**config.mk**
```make
export PLATFORM = ihp-sg13g2
export DESIGN_NAME = mem_access_unit_flat
export DESIGN_NICKNAME = d
export VERILOG_FILES = /design/src/rtl/mem_access_pkg.sv /design/src/rtl/mem_access_unit_if.sv /design/src/rtl/mem_lane_align.sv /design/src/rtl/mem_access_unit.sv /design/src/flat_wrapper.sv
export SDC_FILE = /design/constraint.sdc
export NUM_CORES = 1
export LEC_CHECK = 0
export BUFFER_PORTS_ARGS = -buffer_cell sg13g2_buf_2
export CAP_MARGIN = 20
export CELL_PAD_IN_SITES_DETAIL_PLACEMENT = 1
export CELL_PAD_IN_SITES_GLOBAL_PLACEMENT = 1
export CORE_MARGIN = 20
export CORE_UTILIZATION = 40
export DETAILED_ROUTE_END_ITERATION = 12
export GPL_TIMING_DRIVEN = 0
export PLACE_DENSITY_LB_ADDON = 0.25
export SYNTH_ARGS = -nofsm -noshare
export SYNTH_HDL_FRONTEND = slang
export SYNTH_SLANG_ARGS = --single-unit
```
**constraint.sdc**
```tcl
create_clock -name clk -period 2.1 [get_ports clk]
set_input_delay 0.105 -clock clk [delete_from_list [all_inputs] [get_ports clk]]
set_output_delay 0.105 -clock clk [all_outputs]
set_load 0.005 [all_outputs]
```
**src/rtl/mem_access_pkg.sv**
```systemverilog
// Shared types and op-class helpers for the MEM-stage access unit.
// Contents: mop_t op codes, state_t FSM encoding, is_load/is_store/is_subword.
// Combinational helpers only; no timing or backpressure of their own.
package mem_access_pkg;

  typedef enum logic [3:0] {
    MOP_NONE = 4'd0,
    MOP_LW   = 4'd1,
    MOP_LH   = 4'd2,
    MOP_LHU  = 4'd3,
    MOP_LB   = 4'd4,
    MOP_LBU  = 4'd5,
    MOP_SW   = 4'd6,
    MOP_SH   = 4'd7,
    MOP_SB   = 4'd8
  } mop_t;

  typedef enum logic {
    ST_IDLE  = 1'b0,
    ST_WRITE = 1'b1
  } state_t;

  function automatic logic is_load(input logic [3:0] op);
    return (op >= MOP_LW) && (op <= MOP_LBU);
  endfunction

  function automatic logic is_store(input logic [3:0] op);
    return (op >= MOP_SW) && (op <= MOP_SB);
  endfunction

  // Halfword and byte accesses; for stores these need a read-modify-write.
  function automatic logic is_subword(input logic [3:0] op);
    return (op == MOP_LH) || (op == MOP_LHU) || (op == MOP_LB) ||
           (op == MOP_LBU) || (op == MOP_SH) || (op == MOP_SB);
  endfunction

endpackage

```
**src/rtl/mem_access_unit_if.sv**
```systemverilog
// Bundle between EX/MEM register, data memory and MEM/WB register.
// Ports: ex_* request from EX/MEM, mem_* memory side, wb_* retirement, stall upstream.
// slave = access unit; master = pipeline/memory side driving ex_* and mem_rd.
interface mem_access_unit_if #(parameter int ADDR_W = 6);
  logic              ex_valid;
  logic [3:0]        ex_op;
  logic [31:0]       ex_addr;
  logic [31:0]       ex_wdata;
  logic [4:0]        ex_rd;
  logic              ex_regwrite;
  logic              stall;
  logic [ADDR_W-1:0] mem_addr;
  logic [31:0]       mem_wd;
  logic              mem_write;
  logic              mem_read;
  logic [31:0]       mem_rd;
  logic              wb_valid;
  logic [31:0]       wb_data;
  logic [4:0]        wb_rd;
  logic              wb_regwrite;
  logic              wb_exc;

  modport slave (
    input  ex_valid, ex_op, ex_addr, ex_wdata, ex_rd, ex_regwrite, mem_rd,
    output stall, mem_addr, mem_wd, mem_write, mem_read,
    output wb_valid, wb_data, wb_rd, wb_regwrite, wb_exc
  );

  modport master (
    output ex_valid, ex_op, ex_addr, ex_wdata, ex_rd, ex_regwrite, mem_rd,
    input  stall, mem_addr, mem_wd, mem_write, mem_read,
    input  wb_valid, wb_data, wb_rd, wb_regwrite, wb_exc
  );

endinterface

```
**src/rtl/mem_lane_align.sv**
```systemverilog
// Byte-lane alignment: load extract/extend and store lane merge (little endian).
// Ports: op, byte_off, rd_word (memory word), base (merge word), wdata -> load_data, store_data.
// Purely combinational, zero latency, no backpressure.
module mem_lane_align
  import mem_access_pkg::*;
(
  input  logic [3:0]  op,
  input  logic [1:0]  byte_off,
  input  logic [31:0] rd_word,
  input  logic [31:0] base,
  input  logic [31:0] wdata,
  output logic [31:0] load_data,
  output logic [31:0] store_data
);

  logic [7:0]  lb;
  logic [15:0] lh;

  always_comb begin
    lb = 8'd0;
    case (byte_off)
      2'd0: lb = rd_word[7:0];
      2'd1: lb = rd_word[15:8];
      2'd2: lb = rd_word[23:16];
      2'd3: lb = rd_word[31:24];
      default: lb = 8'd0;
    endcase
    lh = byte_off[1] ? rd_word[31:16] : rd_word[15:0];
  end

  always_comb begin
    load_data = rd_word;
    case (op)
      MOP_LH:  load_data = {{16{lh[15]}}, lh};
      MOP_LHU: load_data = {16'd0, lh};
      MOP_LB:  load_data = {{24{lb[7]}}, lb};
      MOP_LBU: load_data = {24'd0, lb};
      default: load_data = rd_word;
    endcase
  end

  // SB/SH overwrite only their lanes of the captured word; SW takes wdata whole.
  always_comb begin
    store_data = base;
    case (op)
      MOP_SB: begin
        case (byte_off)
          2'd0: store_data[7:0]   = wdata[7:0];
          2'd1: store_data[15:8]  = wdata[7:0];
          2'd2: store_data[23:16] = wdata[7:0];
          2'd3: store_data[31:24] = wdata[7:0];
          default: store_data = base;
        endcase
      end
      MOP_SH: begin
        if (byte_off[1]) store_data[31:16] = wdata[15:0];
        else             store_data[15:0]  = wdata[15:0];
      end
      default: store_data = wdata;
    endcase
  end

endmodule

```
**src/rtl/mem_access_unit.sv**
```systemverilog
// MEM-stage access controller: word addressing, load extension, SB/SH read-modify-write, exceptions.
// Ports: clk, rst (async high), bus (slave modport: ex_* in, mem_* to memory, wb_* MEM/WB out, stall).
// Latency 1 cycle; SB/SH take 2 cycles and raise stall during the read cycle.
module mem_access_unit
  import mem_access_pkg::*;
#(
  parameter int ADDR_W = 6,
  parameter int DATA_W = 32
) (
  input logic          clk,
  input logic          rst,
  mem_access_unit_if.slave bus
);

  logic [3:0]        op;
  state_t            state_q, state_d;
  logic              known, ld, st, misalign, range_err, exc, rmw_start;
  logic [DATA_W-1:0] rmw_q;
  logic [31:0]       load_data, store_data;
  logic              stall_c, mem_read_c, mem_write_c;

  assign op    = bus.ex_op;
  assign known = (op <= MOP_SB);
  assign ld    = is_load(op);
  assign st    = is_store(op);

  always_comb begin
    misalign = 1'b0;
    case (op)
      MOP_LW, MOP_SW:          misalign = |bus.ex_addr[1:0];
      MOP_LH, MOP_LHU, MOP_SH: misalign = bus.ex_addr[0];
      default:                 misalign = 1'b0;
    endcase
  end

  // Any address bit above the memory's span is out of range.
  assign range_err = |bus.ex_addr[31:ADDR_W+2];
  assign exc       = bus.ex_valid && (!known || ((ld || st) && (misalign || range_err)));
  assign rmw_start = bus.ex_valid && !exc && st && is_subword(op);

  mem_lane_align u_align (
    .op         (op),
    .byte_off   (bus.ex_addr[1:0]),
    .rd_word    (bus.mem_rd),
    .base       (rmw_q),
    .wdata      (bus.ex_wdata),
    .load_data  (load_data),
    .store_data (store_data)
  );

  always_ff @(posedge clk or posedge rst) begin
    if (rst) state_q <= ST_IDLE;
    else     state_q <= state_d;
  end

  always_comb begin
    state_d = state_q;
    case (state_q)
      ST_IDLE:  if (rmw_start) state_d = ST_WRITE;
      ST_WRITE: state_d = ST_IDLE;
      default:  state_d = ST_IDLE;
    endcase
  end

  // Gated by rst so an abort mid-RMW silences the memory and stall at once.
  always_comb begin
    stall_c     = 1'b0;
    mem_read_c  = 1'b0;
    mem_write_c = 1'b0;
    if (!rst) begin
      case (state_q)
        ST_IDLE: begin
          if (bus.ex_valid && !exc) begin
            stall_c     = rmw_start;
            mem_read_c  = ld || rmw_start;
            mem_write_c = (op == MOP_SW);
          end
        end
        ST_WRITE: mem_write_c = 1'b1;
        default: ;
      endcase
    end
  end

  assign bus.stall     = stall_c;
  assign bus.mem_read  = mem_read_c;
  assign bus.mem_write = mem_write_c;
  assign bus.mem_addr  = bus.ex_addr[ADDR_W+1:2];
  // In WRITE the op is SB/SH so this is the merged word; in IDLE only SW writes.
  assign bus.mem_wd    = store_data;

  always_ff @(posedge clk or posedge rst) begin
    if (rst) rmw_q <= '0;
    else if (state_q == ST_IDLE && rmw_start) rmw_q <= bus.mem_rd;
  end

  always_ff @(posedge clk or posedge rst) begin
    if (rst) begin
      bus.wb_valid    <= 1'b0;
      bus.wb_data     <= 32'd0;
      bus.wb_rd       <= 5'd0;
      bus.wb_regwrite <= 1'b0;
      bus.wb_exc      <= 1'b0;
    end else if (state_q == ST_WRITE) begin
      bus.wb_valid    <= 1'b1;
      bus.wb_data     <= bus.ex_addr;
      bus.wb_rd       <= bus.ex_rd;
      bus.wb_regwrite <= 1'b0;
      bus.wb_exc      <= 1'b0;
    end else if (!bus.ex_valid || rmw_start) begin
      bus.wb_valid    <= 1'b0;
    end else begin
      bus.wb_valid    <= 1'b1;
      bus.wb_rd       <= bus.ex_rd;
      bus.wb_exc      <= exc;
      bus.wb_regwrite <= !exc && !st && bus.ex_regwrite;
      bus.wb_data     <= (ld && !exc) ? load_data : bus.ex_addr;
    end
  end

endmodule

```
**src/flat_wrapper.sv**
```systemverilog
// flat-port wrapper written by rule: the top's interface ports become plain ports
module mem_access_unit_flat import mem_access_pkg::*;
#(
  parameter int ADDR_W = 6,
  parameter int DATA_W = 32
)
  (clk, rst, bus_ex_valid, bus_ex_op, bus_ex_addr, bus_ex_wdata, bus_ex_rd, bus_ex_regwrite, bus_mem_rd, bus_stall, bus_mem_addr, bus_mem_wd, bus_mem_write, bus_mem_read, bus_wb_valid, bus_wb_data, bus_wb_rd, bus_wb_regwrite, bus_wb_exc);
  mem_access_unit_if #(.ADDR_W(ADDR_W)) bus_i ();
  input logic clk;
  input logic rst;
  input wire logic [$bits(bus_i.ex_valid)-1:0] bus_ex_valid;
  input wire logic [$bits(bus_i.ex_op)-1:0] bus_ex_op;
  input wire logic [$bits(bus_i.ex_addr)-1:0] bus_ex_addr;
  input wire logic [$bits(bus_i.ex_wdata)-1:0] bus_ex_wdata;
  input wire logic [$bits(bus_i.ex_rd)-1:0] bus_ex_rd;
  input wire logic [$bits(bus_i.ex_regwrite)-1:0] bus_ex_regwrite;
  input wire logic [$bits(bus_i.mem_rd)-1:0] bus_mem_rd;
  output wire logic [$bits(bus_i.stall)-1:0] bus_stall;
  output wire logic [$bits(bus_i.mem_addr)-1:0] bus_mem_addr;
  output wire logic [$bits(bus_i.mem_wd)-1:0] bus_mem_wd;
  output wire logic [$bits(bus_i.mem_write)-1:0] bus_mem_write;
  output wire logic [$bits(bus_i.mem_read)-1:0] bus_mem_read;
  output wire logic [$bits(bus_i.wb_valid)-1:0] bus_wb_valid;
  output wire logic [$bits(bus_i.wb_data)-1:0] bus_wb_data;
  output wire logic [$bits(bus_i.wb_rd)-1:0] bus_wb_rd;
  output wire logic [$bits(bus_i.wb_regwrite)-1:0] bus_wb_regwrite;
  output wire logic [$bits(bus_i.wb_exc)-1:0] bus_wb_exc;
  assign bus_i.ex_valid = bus_ex_valid;
  assign bus_i.ex_op = bus_ex_op;
  assign bus_i.ex_addr = bus_ex_addr;
  assign bus_i.ex_wdata = bus_ex_wdata;
  assign bus_i.ex_rd = bus_ex_rd;
  assign bus_i.ex_regwrite = bus_ex_regwrite;
  assign bus_i.mem_rd = bus_mem_rd;
  assign bus_stall = bus_i.stall;
  assign bus_mem_addr = bus_i.mem_addr;
  assign bus_mem_wd = bus_i.mem_wd;
  assign bus_mem_write = bus_i.mem_write;
  assign bus_mem_read = bus_i.mem_read;
  assign bus_wb_valid = bus_i.wb_valid;
  assign bus_wb_data = bus_i.wb_data;
  assign bus_wb_rd = bus_i.wb_rd;
  assign bus_wb_regwrite = bus_i.wb_regwrite;
  assign bus_wb_exc = bus_i.wb_exc;
  mem_access_unit #(.ADDR_W(ADDR_W), .DATA_W(DATA_W)) u_core (.clk(clk), .rst(rst), .bus(bus_i));
endmodule
```
==> Yosys cells after proc, flatten, opt, wreduce, memory -nomap -nowiden <==
Cells that the tools add are included.
{ "classes": {"eq_ne": 12, "muxes": 33, "div_mod_pow": 0, "reduce_logical": 30, "bitwise_logic": 1, "shifts": 0, "magnitude_cmp": 4, "addsub": 0, "n_mul": 0} }
{ "op_table": {"columns": ["op", "count"], "rows": [
  ["32-bit one-hot mux with 4 select lines", 1],
  ["32-bit 2-to-1 mux", 3],
  ["32-bit one-hot mux with 2 select lines", 1],
  ["16-bit 2-to-1 mux", 3],
  ["8-bit 2-to-1 mux", 4],
  ["8-bit one-hot mux with 4 select lines", 1],
  ["24-bit OR reduction", 1],
  ["4-bit by 3-bit == test with 1-bit output (second input constant)", 4],
  ["1-bit 2-to-1 mux", 15],
  ["1-bit logical AND", 11],
  ["1-bit logical OR", 10],
  ["5-bit 2-to-1 mux", 2],
  ["4-bit by 2-bit == test with 1-bit output (second input constant)", 2],
  ["1-bit one-hot mux with 2 select lines", 3],
  ["2-bit == test (second input constant)", 2],
  ["4-bit by 1-bit == test with 1-bit output (second input constant)", 1],
  ["4-bit == test (second input constant)", 1],
  ["4-bit by 1-bit >= comparator with 1-bit output (second input constant)", 1],
  ["4-bit by 3-bit >= comparator with 1-bit output (second input constant)", 1],
  ["4-bit by 3-bit <= comparator with 1-bit output (second input constant)", 1],
  ["4-bit <= comparator (second input constant)", 1],
  ["1-bit logical NOT", 4],
  ["2-bit OR reduction", 2],
  ["3-bit OR reduction", 1],
  ["other kinds (4)", 4]
]} }
{ "word_totals": {"latchBits": 0, "input_bits": 109, "mem_count": 0, "reg_bits": 73, "romBits": 0, "mem_bits_rw": 0} }

==> Longest topological paths before layout <==
Gate-level depths: netlist of the first run.
{ "depth": {"word_depth": 15, "depth_mapped": 9} }

==> Cells and area by module <==
Synthesis of the first run repeated with hierarchy kept, for this count alone.
{ "hier_totals": {"cells_unflattened": 526, "hier_area_um2": 9057.0} }
{ "by_module_without_submodules": {"columns": ["module", "n_inst", "area_per_inst_um2", "cells_per_inst"], "rows": [
  ["mem_access_unit", 1, 6223.2, 250],
  ["mem_lane_align", 1, 2833.8, 276]
]} }

==> Least setup slack after synthesis of the first run <==
Ideal clock, no wire load.
{ "synth_path": {"path_type": "input to output", "start": "input port rst", "end": "output port bus_mem_write", "t_arrival_ns": 1.555, "path_stages": 3, "path_buffers": 0, "t_required_ns": 1.995, "path_slack_ns": 0.440, "path_cell_list": "inv_1 -> nand3_1 -> o21ai_1"} }
{ "synth_via": {"elab_chain_cells": 1} }
{ "synth_lines": {"columns": ["item", "line_no", "text"], "rows": [
  ["from (decl)", "flat_wrapper.sv:10", "input logic rst;"],
  ["1-bit 2-to-1 mux", "mem_access_unit.sv:70", "if (!rst) begin"],
  ["to (decl)", "flat_wrapper.sv:21", "output wire logic [$bits(bus_i.mem_write)-1:0] bus_mem_write;"]
]} }
No other way between the ends.

==> Worst setup path after layout of the first run <==
{ "layout_path": {"start": "input port bus_ex_addr[1]", "end": "output port bus_mem_wd[4]"} }
{ "layout_via": {"elab_chain_cells": 3, "word_cells_on_any_way": 4, "classes_between": "mux (3); reduce/logical (1)"} }
{ "layout_lines": {"columns": ["item", "line_no", "text"], "rows": [
  ["from (decl)", "flat_wrapper.sv:13", "input wire logic [$bits(bus_i.ex_addr)-1:0] bus_ex_addr;"],
  ["2-bit logical NOT", "mem_lane_align.sv:47", "case (byte_off)"],
  ["8-bit 2-to-1 mux", "mem_lane_align.sv:47", null],
  ["32-bit one-hot mux with 2 select lines (*)", "mem_lane_align.sv:45", "case (op)"],
  ["to (decl)", "flat_wrapper.sv:20", "output wire logic [$bits(bus_i.mem_wd)-1:0] bus_mem_wd;"]
]} }
Mark *: on every way between the ends. The rest lies on a longest branch, timed or not.

==> reports/results.ini, run 1 <==
[global_route]
number_of_global_route_vias_before_repair=5263
grtUsageTotal=0.110
grt_first_pass_wirelength_mm=41.4
antenna_found_initial=0
overall_overflow_remaining_after_global_route=0
grt_max_degree=17

[critical_path]
path_class=input port to output pin
crit_buf_inv=9
slowest_stage_cell_on_the_critical_path=mux2_1
top_fanout_value_on_the_critical_path=8
worst_ep_required_time_ps=2000
critPathMostFrequentCell=buf_2
cp-end-kind=output pin
worst_setup_path_start_kind=input port
ff2ff_setup_slack_ps=370
cp_data_arrival_time_ps=1820
rr_worst_depth=10
timing.rr.end=u_core.bus.wb_data[25]
cpPeakStageDelay_ps=210
worst_r2r_startpoint=u_core.state_q
cp_cell_sequence=buf_2 -> buf_1 -> buf_1 -> and4_1 -> buf_2 -> buf_2 -> nor2_1 -> buf_1 -> buf_1 -> a21oi_1 -> buf_2 -> mux2_1 -> buf_2
critPathTopFamily=buffers and inverters

[clock_network]
worstSkewPairLatency_ps=290
tritoncts.num_buffers=17
tritoncts=done
cts_sinks=73
cts_htree_levels=4
post-cts-setup-buffers=0
cts.root.buffer_cell=buf_8
ctsLongestPathBuffers=2
clk_pin_slew_worst_paths_ps=30

[power]
leakage_nw=597
pwr_density_cell_nw_per_um2=379
power.ir.vdd_worst_mv=8.42

[routing]
drt_pre_antenna_iters=4
via_count=4911
wirelength_metal2_mm=15.5
wl_metal3_mm=12.4
detail_route.iter0.violations=251
post_route_antenna_net_violation_count=0
postRouteWirelength_mm=28.7
drc_errors=0
avgViaCountPerCell=6.19
avgRoutedWirePerCell_um=36.1
wl_metal4_um=769

[sta]
finalClockSkew_ps=4.19
worstMarginPinSlew_ps=510
timing_max_transition_violations_final=0
setup_repair_after_global_routing_missed_its_margin=false
timing.max_slew.rel_slack=0.796
report.final.hold_viol_count=0
final_period_minus_worst_setup_slack_ps=1920
fin_worst_hold_slack_ps=14.7
clock.fmax_mhz=521
min_period_over_period=0.915
fanout_violations=1
final_number_of_setup_violating_endpoints=0

[cells_and_area]
drive_gt1_frac=0.294
flow.area_growth_from_synthesis_pct=34.0
antenna_cells=0
design.final.nets=897
fill_cell_total_of_the_finished_layout=1452
final_cells=793

[yosys]
postSynthNetCount=642
part_of_the_yosys_area_used_for_sequential_elements=0.418
post_synth_most_frequent_cells=nand2_1 (100), mux2_1 (85), dfrbpq_1 (73)
ys.warnings.count=1
ys_seq_elements=73
postSynthAreaPerCell_sq_um=16.1
syn-cell-area_sq_um=8560
yosysTopAreaCellShare=0.418
netlist_top_cells_area=dfrbpq_1 (42%), mux2_1 (18%), nand2_1 (8.5%)
synth_flop_cell=dfrbpq_1
synth_cells=533
synthDominantAreaCellType=dfrbpq_1
most_common_cell_in_the_netlist=nand2_1
count_of_unique_library_cells_instantiated_by_yosys=30

[floorplanning]
nWellTaps=0
die_w_um=186
placementRows=38
io_pins=190
die_h_um=186
floorplan.initialDensity=0.409
placeableCoreArea_sq_um=21000
die-area_sq_um=34700

[hold_path]
worst_hold_startpoint=bus_mem_rd[6]
worst_hold_path.num_cells=2
hp-class=input port to flop
holdPathEnd=u_core.rmw_q[6]

[flow_run]
drv_cap=0

[place]
place.port_buffers=187
placed_cells_incl_taps=762
gpl.final_weighted_congestion=0.512
place.detailed.hpwl_mm=24.0

[status]
failed_checks=max-fanout violations
outcome=finished, violations left

-- layout make-up --
| type | instances | area [sq um] | area share |
|---|---|---|---|
| multi-input combinational | 393 | 4460 | 0.389 |
| sequential | 73 | 3580 | 0.312 |
| timing repair buffer | 236 | 2130 | 0.185 |
| clock buffer | 17 | 749 | 0.0653 |
| buffer | 45 | 408 | 0.0356 |
| inverter | 22 | 120 | 0.0104 |
| clock inverter | 7 | 38.1 | 0.00332 |
-- per-stage QoR --
step	area [sq um]	setup TNS, ps	power (mW)	worst slack, ps	utilization
2_1_floorplan	8560	0	2.38	440	-
3_3_place_gp	10300	-6720	2.67	-177	0.490
3_5_place_dp	10600	-1080	2.70	-84.7	0.504
4_1_cts	11400	0	4.36	15.2	0.546
5_1_grt	11500	0	4.48	27.1	0.548
6_report	11500	0	4.35	179	0.548
-- how the worst max path moves through the flow --
stage                                  end  cells past startpoint            start
finish                       bus_mem_wd[4]                     13   bus_ex_addr[1]
global route                bus_mem_wd[22]                     14     bus_ex_op[1]
CTS                          bus_mem_wd[4]                     13   bus_ex_addr[1]
detailed placement  u_core.bus.wb_data[23]                     11  bus_ex_addr[31]
global placement             bus_mem_write                      5              rst
floorplan                    bus_mem_write                      3              rst
-- registers in the layout (all words and copies together) (netlist names) --
signal,count
u_core.rmw_q,32
u_core.bus.wb_regwrite,1
u_core.state_q,1
u_core.bus.wb_rd,5
u_core.bus.wb_data,32
u_core.bus.wb_valid,1
u_core.bus.wb_exc,1
-- metal layers --
layer   vias to the layer above  global-route usage  part of all wire
Metal1                     2437                   -                 -
Metal2                     2336               0.280              0.54
Metal3                      138               0.169              0.43
Metal5                        -                   0                 0
Metal4                        0             0.00236             0.027
-- what timing repair did --
item                                    CTS  global route
hold buffers                              5             2
resized for setup                         1             4
endpoints found under the hold margin     5             2
endpoints found under the setup margin    3            21
-- cells in the final DEF, fill, tap and decap left out, drive strengths merged, types with 17 or more instances in the layout --
cell type / count
dfrbpq: 73
a22oi: 46
mux2: 88
inv: 29
and2: 18
nand2: 100
or2: 17
buf: 291
o21ai: 36
-- kinds of logic (layout without fill, tap and decap cells) --
kind of cell,after synthesis,count (layout),share of synthesized area
xor+xnor,1,1,0.00170
flops,73,73,0.418
compound gates,104,104,0.124
buf+inv,67,327,0.0615
mux,89,89,0.192
simple gates,199,199,0.204
-- power by group --
part	internal [mW]	total, mW	switching [mW]
Combinational	0.307	0.610	0.303
Clock	1.15	1.65	0.499
Sequential	2.04	2.09	0.0472
Total	3.50	4.35	0.849
(Power assumes the default switching activity.)
==> run 2, diff against run 1 <==
BUFFER_PORTS_ARGS = -buffer_cell sg13g2_buf_4   (was -buffer_cell sg13g2_buf_2)
==> reports/results.ini, run 2 (synthesized netlist as in run 1, its figures left out) <==
[status]
outcome=finished, violations left
failed_checks=max-fanout violations

[critical_path]
top_fanout_value_on_the_critical_path=8
cpPeakStageDelay_ps=210
cp_cell_sequence=buf_4 -> buf_1 -> buf_1 -> and4_1 -> buf_2 -> buf_2 -> nor2_1 -> buf_1 -> buf_1 -> a21oi_1 -> buf_2 -> mux2_1 -> buf_4
slowest_stage_cell_on_the_critical_path=mux2_1
critPathTopFamily=buffers and inverters
worst_setup_path_start_kind=input port
crit_buf_inv=9
worst_ep_required_time_ps=2000
cp-end-kind=output pin
critPathMostFrequentCell=buf_1
path_class=input port to output pin
cp_data_arrival_time_ps=1820

[global_route]
grtUsageTotal=0.117
overall_overflow_remaining_after_global_route=0
number_of_global_route_vias_before_repair=5252
antenna_found_initial=0
grt_first_pass_wirelength_mm=43.6
grt_max_degree=17

[clock_network]
post-cts-setup-buffers=0
tritoncts=done
cts.root.buffer_cell=buf_8
cts_sinks=73
worstSkewPairLatency_ps=300
clk_pin_slew_worst_paths_ps=30
tritoncts.num_buffers=17
ctsLongestPathBuffers=2
cts_htree_levels=4

[place]
place.detailed.hpwl_mm=24.6
gpl.final_weighted_congestion=0.513
place.port_buffers=187

[routing]
wirelength_metal2_mm=16.9
wl_metal3_mm=12.7
postRouteWirelength_mm=30.4
post_route_antenna_net_violation_count=0
via_count=5066
avgRoutedWirePerCell_um=37.8
drt_pre_antenna_iters=4
drc_errors=0
detail_route.iter0.violations=327
wl_metal4_um=871
avgViaCountPerCell=6.29

[cells_and_area]
mostFrequentLayoutCells=buf_4 (190), nand2_1 (100), mux2_1 (85)
antenna_cells=0
flow.area_growth_from_synthesis_pct=48.3
reg.largest.list=u_core.bus.wb_data x32, u_core.rmw_q x32, u_core.bus.wb_rd x5
design.final.nets=909
drive_gt1_frac=0.291
final_common_cell=buf_4

[sta]
setup_repair_after_global_routing_missed_its_margin=false
final_number_of_setup_violating_endpoints=0
fanout_violations=1
timing.max_slew.rel_slack=0.816
min_period_over_period=0.917
worstMarginPinSlew_ps=461
finalClockSkew_ps=18.7
timing_max_transition_violations_final=0
final_period_minus_worst_setup_slack_ps=1930
fin_worst_hold_slack_ps=14.4
clock.fmax_mhz=519
report.final.hold_viol_count=0

[floorplanning]
die_h_um=186
io_pins=190
nWellTaps=0
placeableCoreArea_sq_um=21000
floorplan.initialDensity=0.409
die_w_um=186
placementRows=38
die-area_sq_um=34700

[power]
leakage_nw=551
pwr_density_cell_nw_per_um2=355
power.ir.vdd_worst_mv=7.86
total_power_mw=4.50

[flow_run]
drv_cap=0

[hold_path]
hp-class=input port to flop

-- run 2: metrics by stage --
step	worst slack [ps]	std cells	utilization	setup TNS [ps]	instance area, sq um
final	175	805	0.606	0	12700
after detailed placement	-20.7	762	0.553	-84.8	11600
after CTS	88.2	798	0.600	0	12600
after global routing	12.6	805	0.606	0	12700
after global placement	-211	720	0.538	-6550	11300
after floorplan	440	533	-	0	8560
-- run 2: worst paths after layout --
kind | from | slack [ps] | depth (start not counted) | endpoint
setup / recovery | bus_ex_addr[1] | 170 | 13 | bus_mem_wd[5]
hold / removal | bus_ex_rd[2] | 10 | 2 | u_core.bus.wb_rd[2]
setup reg to reg | u_core.state_q | 350 | 10 | u_core.bus.wb_data[23]
hold reg to reg | u_core.rmw_q[2] | 320 | 1 | u_core.rmw_q[2]
max in group asynchronous | rst | 1200 | 5 | u_core.rmw_q[7]
min in group asynchronous | rst | 230 | 3 | u_core.bus.wb_data[28]
-- run 2: area by class of cell --
cell class | instances | area [sq um]
Buffer | 45 | 408
Clock buffer | 17 | 749
Clock inverter | 7 | 38.1
Fill cell | 1360 | 8260
Inverter | 22 | 120
Multi-Input combinational cell | 393 | 4470
Sequential cell | 73 | 3580
Timing Repair Buffer | 248 | 3340
-- run 2: worst reg2reg max path, stage delays in order (launching register included) --
cell and delay (ps):
dfrbpq_1 170, buf_1 90, nor3_1 120, o21ai_1 70
o21ai_1 100, buf_2 130, buf_1 220, buf_2 160
buf_1 230, mux2_1 240, mux2_1 120
-- run 2: power breakdown --
part,total (mW),internal [mW],switching [mW]
sequential,2.10,2.04,0.0524
combinational,0.740,0.419,0.320
clock,1.67,1.15,0.519
total,4.50,3.61,0.892
-- run 2: metal layers --
layer,part of all wire,global-route usage
Metal2,0.55,0.311
Metal3,0.42,0.172
Metal4,0.029,0
Metal5,0,0
-- run 2: repair_timing --
action / CTS / global route
hold endpoints to repair: 12 / 7
hold buffers: 12 / 7
gates resized for setup: 2 / 4
endpoints found under the setup margin: 5 / 22
==> run 3, diff against run 2 <==
RECOVER_POWER = 25   (was unset)
==> reports/results.ini, run 3 (synthesized netlist as in run 1, its figures left out) <==
[critical_path]
top_fanout_value_on_the_critical_path=8
critPathTopFamily=buffers and inverters
cpPeakStageDelay_ps=210
critPathMostFrequentCell=buf_1
worst_setup_path_start_kind=input port
worst_ep_required_time_ps=2000
cp-end-kind=output pin
slowest_stage_cell_on_the_critical_path=mux2_1
path_class=input port to output pin
crit_buf_inv=9
cp_cell_sequence=buf_4 -> buf_1 -> buf_1 -> and4_1 -> buf_2 -> buf_2 -> nor2_1 -> buf_1 -> buf_1 -> a21oi_1 -> buf_2 -> mux2_1 -> buf_4
cp_data_arrival_time_ps=1810

[cells_and_area]
drive_gt1_frac=0.272
finish.instance_area_sq_um=12700
final_cells=805
flow.area_growth_from_synthesis_pct=48.2
design.final.nets=909
reg.largest.list=u_core.bus.wb_data x32, u_core.rmw_q x32, u_core.bus.wb_rd x5
finish.utilization=0.606
antenna_cells=0
final_common_cell=buf_4
mostFrequentLayoutCells=buf_4 (175), nand2_1 (100), mux2_1 (85)

[clock_network]
post-cts-setup-buffers=0
ctsLongestPathBuffers=2
tritoncts=done
tritoncts.num_buffers=17
cts_sinks=73
cts_htree_levels=4
cts.root.buffer_cell=buf_8
worstSkewPairLatency_ps=300
clk_pin_slew_worst_paths_ps=30

[floorplanning]
placementRows=38
die-area_sq_um=34700
io_pins=190
nWellTaps=0
floorplan.initialDensity=0.409
die_w_um=186
die_h_um=186
placeableCoreArea_sq_um=21000

[place]
place.port_buffers=187
dpl-instance-area_sq_um=11600
place.detailed.hpwl_mm=24.6
placed_cells_incl_taps=762
pre_cts_slack_ps=-20.7
gpl.final_weighted_congestion=0.513

[sta]
finalClockSkew_ps=19.4
final.setup.tns_ps=0
setup_repair_after_global_routing_missed_its_margin=false
min_period_over_period=0.914
timing.final.ws_setup_ps=181
final_period_minus_worst_setup_slack_ps=1920
worstMarginPinSlew_ps=459
clock.fmax_mhz=521
timing.max_slew.rel_slack=0.817
timing_max_transition_violations_final=0
fanout_violations=1
final_number_of_setup_violating_endpoints=0
report.final.hold_viol_count=0

[global_route]
grt_first_pass_wirelength_mm=43.6
grt_max_degree=17
antenna_found_initial=0
grtUsageTotal=0.117
overall_overflow_remaining_after_global_route=0
number_of_global_route_vias_before_repair=5252

[routing]
postRouteWirelength_mm=30.4
avgRoutedWirePerCell_um=37.8
detail_route.iter0.violations=298
drc_errors=0
via_count=5049
post_route_antenna_net_violation_count=0
drt_pre_antenna_iters=4
avgViaCountPerCell=6.27

[power]
power.ir.vdd_worst_mv=7.86
pwr_density_cell_nw_per_um2=354
leakage_nw=549

[flow_run]
drv_cap=0

[status]
outcome=finished, violations left
failed_checks=max-fanout violations

[hold_path]
hp-class=input port to flop

## run 3: cell count changes in the layout (fill, tap and decap cells not counted)
cell	before	now
dlygate4sd2_1	0	14
buf_1	69	70
buf_4	190	175
## run 3: routing by layer
layer	part of all wire	vias to the layer above	routed length (um)	global-route usage
Metal5	0	-	0	0
Metal4	0.023	0	699	0
Metal3	0.42	116	12700	0.172
Metal2	0.56	2472	17000	0.311
Metal1	-	2461	-	-
## run 3: final cells by class
class                           count  area (sq um)
Timing Repair Buffer              248          3330
Clock buffer                       17           749
Multi-Input combinational cell    393          4470
Fill cell                        1361          8270
Inverter                           22           120
Buffer                             45           408
Sequential cell                    73          3580
Clock inverter                      7          38.1
## run 3: through the flow
stage	hold WS (ps)	power (mW)
after global routing	3.55	4.63
after global placement	298	2.78
final	14.9	4.50
after detailed placement	306	2.81
after CTS	0.0844	4.50
after floorplan	234	2.38
## run 3: final timing paths
path                                           from                     end  slack [ps]  depth (start not counted)
worst max-delay path                 bus_ex_addr[1]           bus_mem_wd[5]         180                         13
worst max register to register       u_core.state_q  u_core.bus.wb_data[23]         360                         10
max in group asynchronous                       rst         u_core.rmw_q[7]        1160                          5
worst min register to register  u_core.bus.wb_rd[2]     u_core.bus.wb_rd[2]         320                          1
min in group asynchronous                       rst  u_core.bus.wb_data[28]         260                          3
worst min-delay path                   bus_ex_rd[2]     u_core.bus.wb_rd[2]          10                          2
## run 3: power breakdown
| part | switching, mW | internal, mW |
|---|---|---|
| clock | 0.519 | 1.15 |
| combinational | 0.321 | 0.415 |
| sequential | 0.0508 | 2.04 |
## run 3: repair_timing
item                                    4_1_cts  5_1_grt
resized for setup                             2        4
endpoints found under the hold margin        12        7
pin swaps                                     0        0
endpoints found under the setup margin        5       22
hold buffers                                 12        7
